===== config.mk =====
export PLATFORM = asap7
export DESIGN_NAME = led_matrix_scan
export DESIGN_NICKNAME = d
export VERILOG_FILES = /design/src/rtl/led_matrix_pkg.sv /design/src/rtl/led_scan_timer.sv /design/src/rtl/led_matrix_scan.sv
export SDC_FILE = /design/constraint.sdc
export NUM_CORES = 1
export LEC_CHECK = 0
export ABC_AREA = 1
export BUFFER_PORTS_ARGS = -buffer_cell BUFx2_ASAP7_75t_R
export CORE_ASPECT_RATIO = 0.6
export CORE_MARGIN = 1.5
export CORE_UTILIZATION = 50
export CORNER = BC
export CTS_CLUSTER_DIAMETER = 8
export DETAILED_ROUTE_END_ITERATION = 10
export PLACE_DENSITY = 0.74
export SLEW_MARGIN = 20
export SYNTH_ARGS = -nofsm -noshare
export SYNTH_HDL_FRONTEND = slang
export SYNTH_HIERARCHICAL = 1
export SYNTH_MINIMUM_KEEP_SIZE = 0
export SYNTH_SLANG_ARGS = --single-unit

===== constraint.sdc =====
# times in ps, capacitances in fF
create_clock -name CLK -period 540 [get_ports CLK]
set_clock_uncertainty 20 [all_clocks]
set_input_delay 27 -clock CLK [delete_from_list [all_inputs] [get_ports CLK]]
set_output_delay 27 -clock CLK [all_outputs]
set_load 1 [all_outputs]

===== src/rtl/led_matrix_pkg.sv =====
// Shared types and helpers for the LED-matrix scanner.
// Latency: none; holds only types, constants and pure functions.
// Backpressure: not applicable.
package led_matrix_pkg;

  typedef enum logic [1:0] {
    ST_IDLE  = 2'd0,
    ST_BLANK = 2'd1,
    ST_ON    = 2'd2
  } scan_state_t;

  localparam int DEF_ROWS        = 8;
  localparam int DEF_COLS        = 8;
  localparam int DEF_DWELL       = 2048;
  localparam int DEF_BLANK       = 16;
  localparam int DEF_BRIGHT_BITS = 4;

  // Index/counter width for n states. A width is never allowed to be zero,
  // so a single-row matrix still gets a 1-bit row_idx.
  function automatic int width_of(input int n);
    return (n > 2) ? $clog2(n) : 1;
  endfunction

  // Converts an active-high "line is on" value to the pin level.
  function automatic logic pol_apply(input logic active, input logic active_low);
    return active ^ active_low;
  endfunction

endpackage


===== src/rtl/led_scan_timer.sv =====
// Row timing for the scanner: blank/dwell down-counter plus the PWM phase counter.
// Latency: tc is combinational from the count; a load takes effect on the next CLK.
// Backpressure: none; follows the controls it is given every cycle.
// Ports: clr forces idle; load_blank/load_dwell start a window (load_dwell also zeroes
//        the PWM phase); pwm_run advances the phase; tc flags the last window cycle;
//        pwm_nxt is the phase the next cycle will hold.
module led_scan_timer
  import led_matrix_pkg::*;
#(
  parameter int DWELL       = DEF_DWELL,
  parameter int BLANK       = DEF_BLANK,
  parameter int BRIGHT_BITS = DEF_BRIGHT_BITS
) (
  input  logic                   CLK,
  input  logic                   RST_N,
  input  logic                   clr,
  input  logic                   load_blank,
  input  logic                   load_dwell,
  input  logic                   pwm_run,
  output logic                   tc,
  output logic [BRIGHT_BITS-1:0] pwm_nxt
);

  localparam int CW = width_of((DWELL > BLANK) ? DWELL : BLANK);

  logic [CW-1:0]          cnt;
  logic [BRIGHT_BITS-1:0] pwm_cnt;

  // Count reaches zero in the last cycle of a window, so a window loaded
  // with N-1 lasts exactly N cycles.
  assign tc = (cnt == '0);

  always_comb begin
    pwm_nxt = pwm_cnt;
    if (clr || load_dwell) pwm_nxt = '0;
    else if (pwm_run)      pwm_nxt = pwm_cnt + 1'b1;
  end

  always_ff @(posedge CLK or negedge RST_N) begin
    if (!RST_N) begin
      cnt     <= '0;
      pwm_cnt <= '0;
    end else begin
      pwm_cnt <= pwm_nxt;
      if (clr)             cnt <= '0;
      else if (load_dwell) cnt <= CW'(DWELL - 1);
      else if (load_blank) cnt <= CW'(BLANK - 1);
      else if (!tc)        cnt <= cnt - 1'b1;
    end
  end

endmodule


===== src/rtl/led_matrix_scan.sv =====
// Multiplexed ROWS x COLS LED scanner with blanking, global PWM and a double-buffered frame.
// Latency: all outputs registered; enable changes are seen on the lines one CLK later.
// Backpressure: frame_ready low while a frame waits in the shadow buffer; it frees at a frame boundary.
// Ports: enable starts/stops scanning; frame_data/frame_valid/frame_ready load the shadow
//        buffer; brightness sets duty; rows/columns drive the pins; row_idx is the current
//        row; frame_start pulses in the first blank cycle of row 0.
module led_matrix_scan
  import led_matrix_pkg::*;
#(
  parameter int   ROWS           = DEF_ROWS,
  parameter int   COLS           = DEF_COLS,
  parameter int   DWELL          = DEF_DWELL,
  parameter int   BLANK          = DEF_BLANK,
  parameter int   BRIGHT_BITS    = DEF_BRIGHT_BITS,
  parameter bit   ROW_ACTIVE_LOW = 1'b0,
  parameter bit   COL_ACTIVE_LOW = 1'b1,
  localparam int  ROW_W          = width_of(ROWS)
) (
  input  logic                   CLK,
  input  logic                   RST_N,
  input  logic                   enable,
  input  logic [ROWS*COLS-1:0]   frame_data,
  input  logic                   frame_valid,
  output logic                   frame_ready,
  input  logic [BRIGHT_BITS-1:0] brightness,
  output logic [ROWS-1:0]        rows,
  output logic [COLS-1:0]        columns,
  output logic [ROW_W-1:0]       row_idx,
  output logic                   frame_start
);

  localparam logic [ROW_W-1:0] LAST_ROW = ROW_W'(ROWS - 1);
  localparam logic [ROWS-1:0]  ROWS_OFF = {ROWS{ROW_ACTIVE_LOW}};
  localparam logic [COLS-1:0]  COLS_OFF = {COLS{COL_ACTIVE_LOW}};

  scan_state_t                 state;
  logic [ROWS-1:0][COLS-1:0]   display;
  logic [ROWS-1:0][COLS-1:0]   shadow;
  logic                        pending;

  logic                        tc;
  logic                        tmr_clr;
  logic                        tmr_load_blank;
  logic                        tmr_load_dwell;
  logic                        pwm_run;
  logic [BRIGHT_BITS-1:0]      pwm_nxt;

  logic                        accept;
  logic                        boundary;
  logic                        pending_nxt;
  logic [ROW_W-1:0]            row_nxt;
  logic [ROWS-1:0]             rows_on;
  logic [ROWS-1:0]             rows_drv;
  logic [COLS-1:0]             cols_on;
  logic [COLS-1:0]             cols_drv;

  // Timer controls mirror the transitions taken by the state register below.
  always_comb begin
    tmr_clr        = !enable;
    tmr_load_blank = enable && ((state == ST_IDLE) || ((state == ST_ON) && tc));
    tmr_load_dwell = enable && (state == ST_BLANK) && tc;
    pwm_run        = enable && (state == ST_ON);
  end

  led_scan_timer #(
    .DWELL       (DWELL),
    .BLANK       (BLANK),
    .BRIGHT_BITS (BRIGHT_BITS)
  ) u_timer (
    .CLK        (CLK),
    .RST_N      (RST_N),
    .clr        (tmr_clr),
    .load_blank (tmr_load_blank),
    .load_dwell (tmr_load_dwell),
    .pwm_run    (pwm_run),
    .tc         (tc),
    .pwm_nxt    (pwm_nxt)
  );

  // Only an empty shadow can accept, so an accept never coincides with a
  // boundary that still has a pending frame to swap in. A frame accepted on
  // the boundary cycle therefore waits for the following boundary.
  assign accept      = frame_valid && frame_ready;
  assign boundary    = enable && (state == ST_ON) && tc && (row_idx == LAST_ROW);
  assign pending_nxt = accept || (pending && !boundary);
  assign row_nxt     = (row_idx == LAST_ROW) ? '0 : row_idx + 1'b1;

  // Line levels for the coming cycle; pwm_nxt is the phase that cycle will show.
  always_comb begin
    rows_on          = '0;
    rows_on[row_idx] = 1'b1;
    cols_on          = display[row_idx] & {COLS{pwm_nxt < brightness}};
    for (int i = 0; i < ROWS; i++) rows_drv[i] = pol_apply(rows_on[i], ROW_ACTIVE_LOW);
    for (int j = 0; j < COLS; j++) cols_drv[j] = pol_apply(cols_on[j], COL_ACTIVE_LOW);
  end

  always_ff @(posedge CLK or negedge RST_N) begin
    if (!RST_N) begin
      state       <= ST_IDLE;
      display     <= '0;
      shadow      <= '0;
      pending     <= 1'b0;
      frame_ready <= 1'b1;
      row_idx     <= '0;
      frame_start <= 1'b0;
      rows        <= ROWS_OFF;
      columns     <= COLS_OFF;
    end else begin
      if (accept)              shadow  <= frame_data;
      if (boundary && pending) display <= shadow;
      pending     <= pending_nxt;
      frame_ready <= !pending_nxt;

      frame_start <= 1'b0;
      rows        <= ROWS_OFF;
      columns     <= COLS_OFF;

      if (!enable) begin
        state   <= ST_IDLE;
        row_idx <= '0;
      end else begin
        case (state)
          ST_IDLE: begin
            state       <= ST_BLANK;
            row_idx     <= '0;
            frame_start <= 1'b1;
          end
          ST_BLANK: begin
            if (tc) begin
              state   <= ST_ON;
              rows    <= rows_drv;
              columns <= cols_drv;
            end
          end
          ST_ON: begin
            if (tc) begin
              state       <= ST_BLANK;
              row_idx     <= row_nxt;
              frame_start <= (row_nxt == '0);
            end else begin
              rows    <= rows_drv;
              columns <= cols_drv;
            end
          end
          default: state <= ST_IDLE;
        endcase
      end
    end
  end

endmodule

* Word level (Yosys, flattened, before mapping)
Cells that the tools add are included.
Operators by class: divide/modulo/power cells 0, $add $sub $neg 3, multipliers 0, magnitude comparators 3, equality and inequality tests 7, bitwise gates (word level) 9, reduce and logical (&&, ||, !) cells 22, shift-type cells 0, muxes and demuxes 29
Operators with widths (number):
- 8-bit two-way mux | 7
- 11-bit two-way mux | 4
- 8-bit one-hot mux with 2 select lines | 2
- 8-bit binary-select mux with 3-bit select | 1
- 1-bit logical AND | 11
- 11-bit zero test | 1
- 11-bit by 1-bit subtractor with 11-bit output, second input constant | 1
- 3-bit two-way mux | 3
- 8-bit AND | 1
- 4-bit two-way mux | 2
- 1-bit NOT | 8
- 2-bit two-way mux | 3
- 3-bit != test, second input constant | 2
- 2-bit one-hot mux with 3 select lines | 1
- 3-bit one-hot mux with 2 select lines | 1
- 4-bit by 1-bit adder with 4-bit output, second input constant | 1
- 3-bit by 4-bit less-than comparator with 1-bit output, second input constant | 1
- 4-bit less-than comparator | 1
- 4-bit by 2-bit != test with 1-bit output, second input constant | 1
- 2-bit AND reduction | 2
- 3-bit by 1-bit adder with 3-bit output, second input constant | 1
- 1-bit demux with 3-bit select | 1
- 3-bit == test, second input constant | 1
- 3-bit by 1-bit >= comparator with 1-bit output, second input constant | 1
- other kinds (9) | 15
Storage, ports and cells: latch bits 0, memory bits (writable) 0, word-level logic and storage cells 98, bits in read-only memories 0, bits in registers 167, input bits 72, memories 0, output and inout bits 21

* Logic depth before layout (Yosys ltp)
Gate-level depths: netlist of run 1.
depth after elaboration 11, depth in mapped cells 16

* Hierarchy
Netlist of run 1, hierarchy kept.
By module, submodules not included:
- led_matrix_scan | area an instance 112.528 um2, cells each 739, times used 1
- led_scan_timer | area an instance 13.545 um2, cells each 95, times used 1

* Least setup slack after synthesis of run 1
OpenSTA, ideal clock, no wires.
kind reg-to-reg, start reg u_timer.cnt[0], end reg columns[0], arrival time 302.4 ps, setup time 15.3 ps, stages on the path, launching flop included 16, setup slack 202.4 ps, period minus slack after synthesis 337.6 ps, cell sequence DFFASRHQNx1 NAND2x2 NOR2x2 NAND3x2 NOR3x2 BUFx3 INVx1 NOR3x2 NOR2x1 OA21x2 OA21x2 XNOR2x2 NAND2x1 NOR2x1 NOR2x2 NAND2x1
Between the ends: cells in the longest elaborated chain, start to end 10
Ends and longest elaborated chain:
- start: declaration | RTL line led_scan_timer.sv:26 | logic [CW-1:0] cnt;
- start signal: assignment | RTL line led_scan_timer.sv:46 | else if (load_dwell) cnt <= CW'(DWELL - 1);
- start signal: assignment | RTL line led_scan_timer.sv:47 | else if (load_blank) cnt <= CW'(BLANK - 1);
- start signal: assignment | RTL line led_scan_timer.sv:48 | else if (!tc) cnt <= cnt - 1'b1;
- 11-bit zero test * | RTL line led_scan_timer.sv:31 | assign tc = (cnt == '0);
- named net tc | RTL line led_matrix_scan.sv:41 | logic tc;
- 1-bit logical AND * | RTL line led_matrix_scan.sv:61 | tmr_load_dwell = enable && (state == ST_BLANK) && tc;
- named net tmr_load_dwell | RTL line led_matrix_scan.sv:44 | logic tmr_load_dwell;
- 1-bit logical OR * | RTL line led_scan_timer.sv:35 | if (clr || load_dwell) pwm_nxt = '0;
- 4-bit two-way mux * | RTL line led_scan_timer.sv:35
- named net pwm_nxt[2] | RTL line led_matrix_scan.sv:46 | logic [BRIGHT_BITS-1:0] pwm_nxt;
- 4-bit less-than comparator * | RTL line led_matrix_scan.sv:92 | cols_on = display[row_idx] & {COLS{pwm_nxt < brightness}};
- 8-bit AND * | RTL line led_matrix_scan.sv:92
- 1-bit NOT (no line) *
- 8-bit two-way mux, on equally long branches | RTL line led_matrix_scan.sv:136, led_matrix_scan.sv:129
- 8-bit one-hot mux with 2 select lines * | RTL line led_matrix_scan.sv:122 | case (state)
- 8-bit two-way mux * | RTL line led_matrix_scan.sv:118 | if (!enable) begin
- end signal: assignment | RTL line led_matrix_scan.sv:132 | columns <= cols_drv;
- end signal: assignment | RTL line led_matrix_scan.sv:142 | columns <= cols_drv;
- end: declaration | RTL line led_matrix_scan.sv:27 | output logic [COLS-1:0] columns,
Mark *: on every way through the listed nets, which the timed path passes. The rest lies on a longest branch. A chain may end at the register's enable or synchronous reset.

* Worst setup path after layout of run 1
start reg row_idx[2], end reg display[37] (netlist bit)
Between the ends: cells in the longest elaborated chain, start to end 3
Ends and longest elaborated chain:
- start: declaration | RTL line led_matrix_scan.sv:28 | output logic [ROW_W-1:0] row_idx,
- start signal: assignment | RTL line led_matrix_scan.sv:138 | row_idx <= row_nxt;
- 3-bit == test | RTL line led_matrix_scan.sv:84 | assign boundary = enable && (state == ST_ON) && tc && (row_idx == LAST_ROW);
- 1-bit logical AND | RTL line led_matrix_scan.sv:84
- 1-bit logical AND | RTL line led_matrix_scan.sv:110 | if (boundary && pending) display <= shadow;
- end signal: assignment | RTL line led_matrix_scan.sv:110
- end: declaration | RTL line led_matrix_scan.sv:37 | logic [ROWS-1:0][COLS-1:0] display;
No other way between the ends.

==> impl_results.md, run 1 <==
* Seq/Total Area, Yosys at 50.2%
* Post-Syn Instances at around 830
* Outcome: finished clean
* Worst-margin pin slew at approximately 230 ps
* Total CTS buffers at 17
* Initial core utilization at between 50% and 60%
* DRT antenna net count at 0
* Final setup viols at 0
* Crit path time final at a little over 400 ps
* H-tree Lvls at 4
* Post-DP HPWL at 1600 um
* Top_reg_cell synth: DFFASRHQNx1
* Max Freq at roughly 2400 MHz
* Die ar. at between 300 and 400 um^2
* Die Wd at 23.5 um
* Hold Violations, Final at 0
* Largest net degree at the start of global routing at 109
* Fraction of registers with async set/reset at between 90% and 100%
* Max Cap Viol at 0
* GRT overflow at 0
* Worst-case clock buffer depth at 2
* Core area at ~250 um^2
* Placer Congestion at roughly 0.55
* WHS at between 0.5 and 0.6 ps
* Nets@finish at 1426
* Drt total wl at ~2600 um
* Root Buffer: BUFx4
* PD cells at around 8700 mW/mm^2
* Via count at ~9000
* Power Total at approximately 1.4 mW
* First-pass GRT wire length at 4130 um
* Pre-Repair DR Iteration Count at 4
* Syn Area/Cell at between 0.15 and 0.2 um^2
* Slew headroom at around 29%
* Ys Warns at 33
* P&R area growth vs syn at 29.8%
* Port bufs at a little over 90
* Worst Hold Class: in -> async
* Number of diodes at 0
* Worst Path Arrival at 444 ps
* Part of the cycle the worst path needs at around three quarters
* Leak pwr at between 70 and 80 nW
* Post-detailed-route wirelength per cell at roughly 1.8 um
* VDD IR max at 4.32 mV
* GRT Overall Usage at roughly 8.9%
* CP Launch Type: flip-flop
* I/O pin cnt at 93
* # DRC at 0
* Crit path kind: reg -> reg
* Vias/cell at approximately 6.2
* Number of global-route vias before repair at roughly 8500
* Proportion of layout cells with a drive suffix above 1 at 33.5%
* Post-CTS setup buffers at 0
* Post-synthesis cell type count at 30
* TNS Setup at 0 ps
* Num rows at 45
* Crit path max fanout at 37
* RSZ-0062 raised after global routing: false
* Cell area after synthesis at between 100 and 150 um^2
* Req. time, crit path at ~580 ps
* Synthesized flop and latch total at between 150 and 200
* Initial DRC Count at 174
* Critical Path Sink Type: flip-flop
* Fin. max-slew vios at 0
* CTS tree: done
* Worst-path clk slew at ~12 ps
* Worst-Skew Late Latency at approximately 64 ps
* CTS sink cnt at between 150 and 200
* Die height at roughly 15 um
-- where the power goes --
| group | internal [mW] | total [mW] | switching (mW) | leakage, nW |
|---|---|---|---|---|
| Sequential | 0.462 | 0.555 | 0.0934 | 17.9 |
| Clock | 0.235 | 0.411 | 0.175 | 4.55 |
| Combinational | 0.229 | 0.463 | 0.234 | 57.0 |
-- cells by family after synthesis --
logic type / Yosys count / synth area share [%]
AO/OA/AOI/OAI: 278 / 24.0
XOR/XNOR: 5 / 0.636
flip-flops: 167 / 50.2
buffers and inverters: 162 / 8.60
other: 2 / 0.0694
AND/OR/NAND/NOR: 220 / 16.5
-- stage by stage --
stage	utilization, %	std cells	setup slack, ps	area [um^2]
after floorplan	-	999	202	133
after global placement	55.3	1135	153	138
after detailed placement	55.3	1135	150	138
after CTS	64.2	1400	148	160
after global routing	65.8	1455	124	164
final	65.8	1455	132	164
-- layout make-up --
type / count / area, um^2
clock buffers: 24 / 4.51
clock inverters: 6 / 0.481
fillers: 1309 / 85.0
inverters: 108 / 4.83
multi-input cells: 503 / 51.9
flip-flops and latches: 167 / 63.3
well taps: 90 / 2.62
tie cells: 167 / 7.30
repair buffers: 390 / 28.7
-- worst paths after layout --
check	cells after the start	end	slack, ps	from
max	7	display[37]	132	row_idx[2]
min in group CLK	6	shadow[34]	3	frame_data[34]
max reg2reg	7	display[37]	132	row_idx[2]
min reg2reg	1	display[1]	16	shadow[1]
max in group asynchronous	6	frame_ready	409	RST_N
min	6	display[52]	0.6	RST_N
-- synthesized netlist by cell type, types with 4 or more instances --
cell / n / share of area (%)
AND2x2: 5 / 0.35
AND3x1: 6 / 0.42
AO21x1: 74 / 5.1
AOI21x1: 44 / 4.1
BUFx12f: 8 / 1.7
BUFx2: 25 / 1.4
BUFx3: 16 / 1.1
BUFx6f: 4 / 0.46
DFFASRHQNx1: 167 / 50
INVx1: 104 / 3.6
NAND2x1: 95 / 6.6
NAND2x2: 5 / 0.58
NOR2x1: 93 / 6.5
NOR2x2: 4 / 0.46
NOR3x1: 4 / 0.51
OA21x2: 7 / 0.57
OAI21x1: 152 / 14
XNOR2x2: 4 / 0.51
-- registers in the layout, indices dropped and copies added (netlist names) --
register and cells:
frame_start 1, columns 8, u_timer/pwm_cnt 4, rows 8, display 64, state 2
row_idx 3, pending 1, frame_ready 1, u_timer/cnt 11, shadow 64
-- per-layer routing --
layer  routed length (um)  track usage (%)  vias to the layer above
M1                      -                -                     3510
M2                    999             20.9                     4982
M3                   1270             17.6                      468
M4                    212             2.65                       70
M5                     80             2.36                        0
M6                      0                0                        0
M7                      0                0                        -
-- critical path: stages, from the launching register on --
cell and delay [ps]:
DFFASRHQNx1 94, INVx2 50, NAND2x1 25, NOR2x2 14, NAND2x2 36, OR2x2 69
BUFx6f 36, OAI21x1 13
-- cells in the final DEF, fill, tap and decap left out, types with 3 or more instances in the layout --
cell	n
DFFASRHQNx1	167
NAND2x2	5
INVx3	4
OA21x2	7
BUFx3	6
TIEHIx1	167
AOI21x1	44
INVx1	104
INVx2	3
OAI21x1	152
AND2x2	4
XNOR2x2	4
NOR3x1	4
AND3x1	6
BUFx8	3
NOR2x1	93
BUFx6f	3
BUFx10	16
NAND2x1	95
NOR2x2	4
AO21x1	74
BUFx2	383
-- repair_timing --
| item | CTS | global route |
|---|---|---|
| hold buffers | 235 | 55 |
| endpoints found under the hold margin | 122 | 52 |
| resized for setup | 0 | 0 |
Note: power is estimated with default switching activity, not from simulation.
==> run 2: changes to the inputs <==
--- a/config.mk
+++ b/config.mk
@@ -13,7 +13,7 @@
 export CORNER = BC
 export CTS_CLUSTER_DIAMETER = 8
 export DETAILED_ROUTE_END_ITERATION = 10
-export PLACE_DENSITY = 0.74
+export PLACE_DENSITY = 0.77
 export SLEW_MARGIN = 20
 export SYNTH_ARGS = -nofsm -noshare
 export SYNTH_HDL_FRONTEND = slang
==> constraint.sdc (replaced) <==
# times in ps, capacitances in fF
create_clock -name CLK -period 350 [get_ports CLK]
set_clock_uncertainty 20 [all_clocks]
set_input_delay 17.5 -clock CLK [delete_from_list [all_inputs] [get_ports CLK]]
set_output_delay 17.5 -clock CLK [all_outputs]
set_load 1 [all_outputs]
==> impl_results.md, run 2 (synthesis results as in run 1) <==
* PD cells at ~13000 mW/mm^2
* Die Wd at about 23 um
* Via count at about 9500
* Number of diodes at 0
* Final Instance Area at around 170 um^2
* Crit path kind: reg -> reg
* RR Endpoint: columns[2]
* P&R area growth vs syn at 34.3%
* Num rows at 45
* Slew headroom at roughly 45%
* Drt total wl at around 2700 um
* Top delay family on crit path: simple AND/OR/NAND/NOR gates
* Worst Path Arrival at 360 ps
* Vias/cell at 6.24
* Hold Violations, Final at 0
* H-tree Lvls at 4
* TNS Setup at 0 ps
* Fin. max-slew vios at 0
* Number of global-route vias before repair at about 8700
* I/O pin cnt at a little over 90
* Critical Path Sink Type: flip-flop
* Die ar. at around 360 um^2
* Registers with the most flip-flops: display: 64 flops, shadow: 64 flops, u_timer/cnt: 11 flops
* Crit path time final at roughly 330 ps
* Most frequent cells in the layout: BUFx2 (432), DFFASRHQNx1 (167), TIEHIx1 (167)
* CTS tree: done
* Max Cap Viol at 0
* Worst-path cell chain: NAND2x1 > NOR2x1 > NAND3x2 > NOR3x2 > INVx1 > NOR3x2 > NOR2x1 > AND3x1 > INVx1 > NAND2x1 > AOI21x1 > BUFx2 > NOR2x1 > BUFx2 > NOR2x2 > NAND2x1
* Post-DP HPWL at roughly 1600 um
* Total CTS buffers at 17
* Crit path max fanout at 8
* GRT Overall Usage at under 10%
* Proportion of layout cells with a drive suffix above 1 at about 37%
* Core area at between 200 and 250 um^2
* Initial DRC Count at 215
* GRT overflow at 0
* Req. time, crit path at approximately 380 ps
* First-pass GRT wire length at between 4000 and 5000 um
* CP Depth at 16
* Placer Congestion at approximately 0.56
* Sum of buffers and inverters on the critical path at 4
* CP Launch Type: flip-flop
* Port bufs at a little over 90
* Worst-path clk slew at around 13 ps
* VDD IR max at between 4 and 5 mV
* Nets@finish at around 1500
* Worst-Skew Late Latency at about 65 ps
* Leading cell type in the layout, fill and taps excluded: BUFx2
* R2R depth at 16
* Worst Hold Class: in -> async
* DRT antenna net count at 0
* Outcome: finished clean
* Max Freq at 3000 MHz
* Largest net degree at the start of global routing at between 50 and 60
* Reg-to-reg slack, setup at about 17 ps
* Reg2Reg Launch Point: u_timer/cnt[4]
* Post-detailed-route wirelength per cell at ~1.8 um
* CTS sink cnt at between 150 and 200
* Worst-case clock buffer depth at 2
* Dpl cell area at roughly 140 um^2
* Worst Setup SP: u_timer/cnt[4]
* Initial core utilization at approximately 51%
* CP endpoint: columns[2]
* Final setup viols at 0
* RSZ-0062 raised after global routing: false
* Die height at around 15 um
* Leak pwr at ~84 nW
* # DRC at 0
* CP max stage delay at between 40 and 50 ps
* Max stage delay cell, worst path: DFFASRHQNx1
* Part of the cycle the worst path needs at 95.2%
* Root Buffer: BUFx4
* Worst-margin pin slew at 176 ps
* Pre-Repair DR Iteration Count at 4
[run 2: cell count changes in the layout (fill, tap and decap cells not counted)]
cell,delta
INVx4,+2
BUFx6f,+3
BUFx3,+11
INVx3,-1
CKINVDCx5p33,+1
BUFx2,+49
BUFx12,+1
[run 2: per-stage QoR]
step	cells	util, %	power [mW]	hold slack (ps)	setup WS (ps)
finish	1521	68.1	2.28	2.31	16.9
global route	1521	68.1	2.35	0.714	4.29
CTS	1414	64.9	2.24	-21.6	8.85
detailed placement	1145	55.7	1.43	12.4	22.5
global placement	1145	55.7	1.42	12.2	28.0
floorplan	999	-	1.35	-28.3	12.4
[run 2: area by class of cell]
cell class / instances / area (um^2)
Clock inverter: 8 / 0.904
Inverter: 108 / 4.83
Sequential cell: 167 / 63.3
Tie cell: 167 / 7.30
Fill cell: 1201 / 79.4
Multi-Input combinational cell: 503 / 51.9
Timing Repair Buffer: 454 / 33.8
Clock buffer: 24 / 4.67
Tap cell: 90 / 2.62
[run 2: worst min path at each step]
stage / slack, ps / to / start
2_1_floorplan: -28 / columns[0] / RST_N
3_3_place_gp: 12 / shadow[50] / frame_data[50]
3_5_place_dp: 12 / shadow[40] / frame_data[40]
4_1_cts: -22 / shadow[7] / frame_data[7]
5_1_grt: 0.7 / shadow[58] / frame_data[58]
6_report: 2 / shadow[40] / RST_N
[run 2: repair_timing]
action                                 CTS  global route
setup buffers                            0             4
endpoints found under the hold margin  160            52
setup endpoints to repair                0             8
gates resized for setup                  0             0
hold buffers                           237           103
[run 2: per-layer routing]
metal / routed length [um] / vias to the layer above / global-route usage [%]
M1: - / 3640 / -
M2: 1000 / 5273 / 20.9
M3: 1380 / 497 / 17.9
M4: 215 / 80 / 2.06
M5: 94 / 0 / 2.62
M6: 0 / 0 / 0
M7: 0 / - / 0
[run 2: report_power, final]
part	internal (mW)	switching (mW)	leakage (nW)	total (mW)
logic	0.377	0.374	61.1	0.751
registers	0.712	0.148	17.9	0.860
clock network	0.383	0.284	4.91	0.667
total	1.47	0.806	83.9	2.28
[run 2: worst register-to-register path, stage delays in order, from the launching register on]
cell,delay (ps)
DFFASRHQNx1,49
NAND2x1,17
NOR2x1,20
NAND3x2,22
NOR3x2,12
INVx1,16
NOR3x2,14
NOR2x1,17
AND3x1,24
INVx1,11
NAND2x1,11
AOI21x1,7
BUFx2,14
NOR2x1,7
BUFx2,15
NOR2x2,18
NAND2x1,22
==> run 3: changes to the inputs <==
--- a/config.mk
+++ b/config.mk
@@ -17,6 +17,4 @@
 export SLEW_MARGIN = 20
 export SYNTH_ARGS = -nofsm -noshare
 export SYNTH_HDL_FRONTEND = slang
-export SYNTH_HIERARCHICAL = 1
-export SYNTH_MINIMUM_KEEP_SIZE = 0
 export SYNTH_SLANG_ARGS = --single-unit
==> impl_results.md, run 3 <==
* Outcome: finished clean
* PD cells at between 8000 and 9000 mW/mm^2
* P&R area growth vs syn at 40.2%
* Largest net degree at the start of global routing at between 60 and 70
* Seq/Total Area, Yosys at 56.3%
* Critical Path Sink Type: flip-flop
* Proportion of layout cells with a drive suffix above 1 at between 30 and 40%
* Proportion of power drawn by the clock network at ~47%
* Ys Warns at 1
* Worst-path clk slew at between 10 and 15 ps
* Reg-to-reg slack, setup at 40 ps
* Fin util at 71.9%
* RR Endpoint: columns[7]
* P_int at 0.953 mW
* Root Buffer: BUFx4
* Final setup viols at 0
* CTS sink cnt at between 150 and 200
* FILL cells at around 1000
* Max Cap Viol at 0
* Number of global-route vias before repair at roughly 7800
* CTS tree: done
* DRT antenna net count at 0
* Area leader, netlist: DFFASRHQNx1
* Die Wd at around 22 um
* Top_reg_cell synth: DFFASRHQNx1
* Cell area after synthesis at approximately 110 um^2
* R2R depth at 13
* Min-Delay Endpoint: frame_ready
* # DRC at 0
* Post-detailed-route wirelength per cell at 1.86 um
* Req. time, crit path at roughly 380 ps
* First-pass GRT wire length at ~3800 um
* Core area at about 220 um^2
* Die height at about 15 um
* Most common library cells after synthesis: DFFASRHQNx1 (167), NOR2x1 (142), AO21x1 (135), INVx1 (103), BUFx2 (36)
* Worst Path Arrival at 338 ps
* Fin. max-slew vios at 0
* Registers with the most flip-flops: display: 64 flops, shadow: 64 flops, u_timer.cnt: 11 flops
* Hold Path Cell Cnt at 5
* Leak pwr at ~85 nW
* Nets@finish at roughly 1400
* Crit path time final at around 310 ps
* Worst-margin pin slew at ~210 ps
* Num rows at 42
* I/O pin cnt at just over 90
* Crit path max fanout at 9
* Port bufs at just over 90
* Initial core utilization at roughly 50%
* H-tree Lvls at 4
* Most common cell in the netlist: DFFASRHQNx1
* Sw Ratio at 30.0%
* Top post-synthesis cells by area: DFFASRHQNx1 (56%), NOR2x1 (11%), AO21x1 (11%)
* Post-synth top area share at between 50% and 60%
* VDD IR max at between 4 and 5 mV
* GRT overflow at 0
* Synthesized flop and latch total at approximately 170
* Combinational group share of total power at between 10% and 20%
* GRT Overall Usage at under 10%
* Syn Area/Cell at around 0.15 um^2
* Most frequent cells in the layout: BUFx2 (433), DFFASRHQNx1 (167), TIEHIx1 (167)
* Post-Syn Instances at roughly 740
* Vias/cell at 6.28
* Post-synthesis cell type count at 27
* Hold_sp: frame_valid
* CP Launch Type: flip-flop
* Slew headroom at between 30% and 40%
* Hold Violations, Final at 0
* Number of diodes at 0
* Leading cell type in the layout, fill and taps excluded: BUFx2
* Worst-Skew Late Latency at 65 ps
* Placer Congestion at around 0.57
* Worst Hold Class: in -> reg
* Worst-case clock buffer depth at 2
* Max Freq at about 3200 MHz
* Fraction of registers with async set/reset at between 90% and 100%
* TNS Setup at 0 ps
* Initial DRC Count at 234
* Crit path kind: reg -> reg
* Net Switching at just over 0.4 mW
* RSZ-0062 raised after global routing: false
* Total CTS buffers at 17
* Die ar. at between 300 and 400 um^2
* Drt total wl at ~2700 um
* Via count at between 8000 and 9000
* Pre-Repair DR Iteration Count at 4
* Part of the cycle the worst path needs at 88.5%
* Reg2Reg Launch Point: u_timer.cnt[1]
* Post-DP HPWL at around 1500 um
* Post-cts resize count at 0
* Flop pwr share at between 30% and 40%
[run 3: timing repair]
item,in CTS,in global routing
hold endpoints to repair,169,61
hold buffers,219,122
setup buffers,0,0
[run 3: cell type report]
class	instances	area, um^2	area share (%)
Sequential cell	167	63.3	40.2
Multi-Input combinational cell	432	41.8	26.5
Timing Repair Buffer	445	32.9	20.9
Tie cell	167	7.30	4.63
Inverter	103	4.51	2.86
Clock buffer	21	4.08	2.59
Tap cell	84	2.45	1.55
Clock inverter	11	1.25	0.796
[run 3: worst max-delay path: stages (launching register included)]
cell and delay [ps]:
DFFASRHQNx1 51, NAND2x2 19, NOR2x2 21, NAND3x2 28, OAI21x1 26, OAI21x1 20
INVx1 10, OAI21x1 9, BUFx2 15, AOI21x1 6, BUFx2 14, BUFx2 24
NAND2x1 11, BUFx2 14
[run 3: cell families after synthesis]
family	share of synthesized area, %
AOI/OAI and AO/OA	18.5
DFF	56.3
other	0.0389
buffers and inverters	6.52
xor gates and xnor gates	1.28
and+or+nand+nor	17.4
[run 3: metrics by stage]
stage	setup WS [ps]	power [mW]	cells	instance area [um^2]	hold WS [ps]
after floorplan	105	0.619	907	120	-28.3
after global placement	86.4	0.659	1057	127	12.2
after detailed placement	84.6	0.659	1057	127	12.4
after CTS	44.5	1.33	1308	149	-21.4
after global routing	34.2	1.40	1430	158	2.41
final	40.4	1.36	1430	158	3.85
[run 3: per-layer routing]
metal	wire length, um	track usage (%)	share of wire [%]	vias up
M7	0	0	0	-
M6	0	0	0	0
M5	77	2.53	2.9	0
M4	258	3.00	9.7	74
M3	1310	17.4	49	576
M2	1000	22.0	38	4935
M1	-	-	-	3390
[run 3: worst max-delay path by stage]
stage | start | end | slack [ps] | cells past startpoint
3_3_place_gp | state[0] | columns[3] | 86 | 10
6_report | u_timer.cnt[1] | columns[7] | 40 | 13
4_1_cts | u_timer.cnt[1] | columns[7] | 44 | 13
5_1_grt | u_timer.cnt[0] | columns[7] | 34 | 13
3_5_place_dp | state[0] | columns[1] | 85 | 10
2_1_floorplan | row_idx[0] | display[0] | 105 | 8
[run 3: power by group through the flow]
stage	Sequential, mW	Combinational, mW	Clock [mW]
4_1_cts	0.517	0.168	0.644
6_report	0.517	0.202	0.644
3_5_place_dp	0.528	0.131	0
2_1_floorplan	0.525	0.0939	0
5_1_grt	0.517	0.211	0.670
3_3_place_gp	0.529	0.130	0
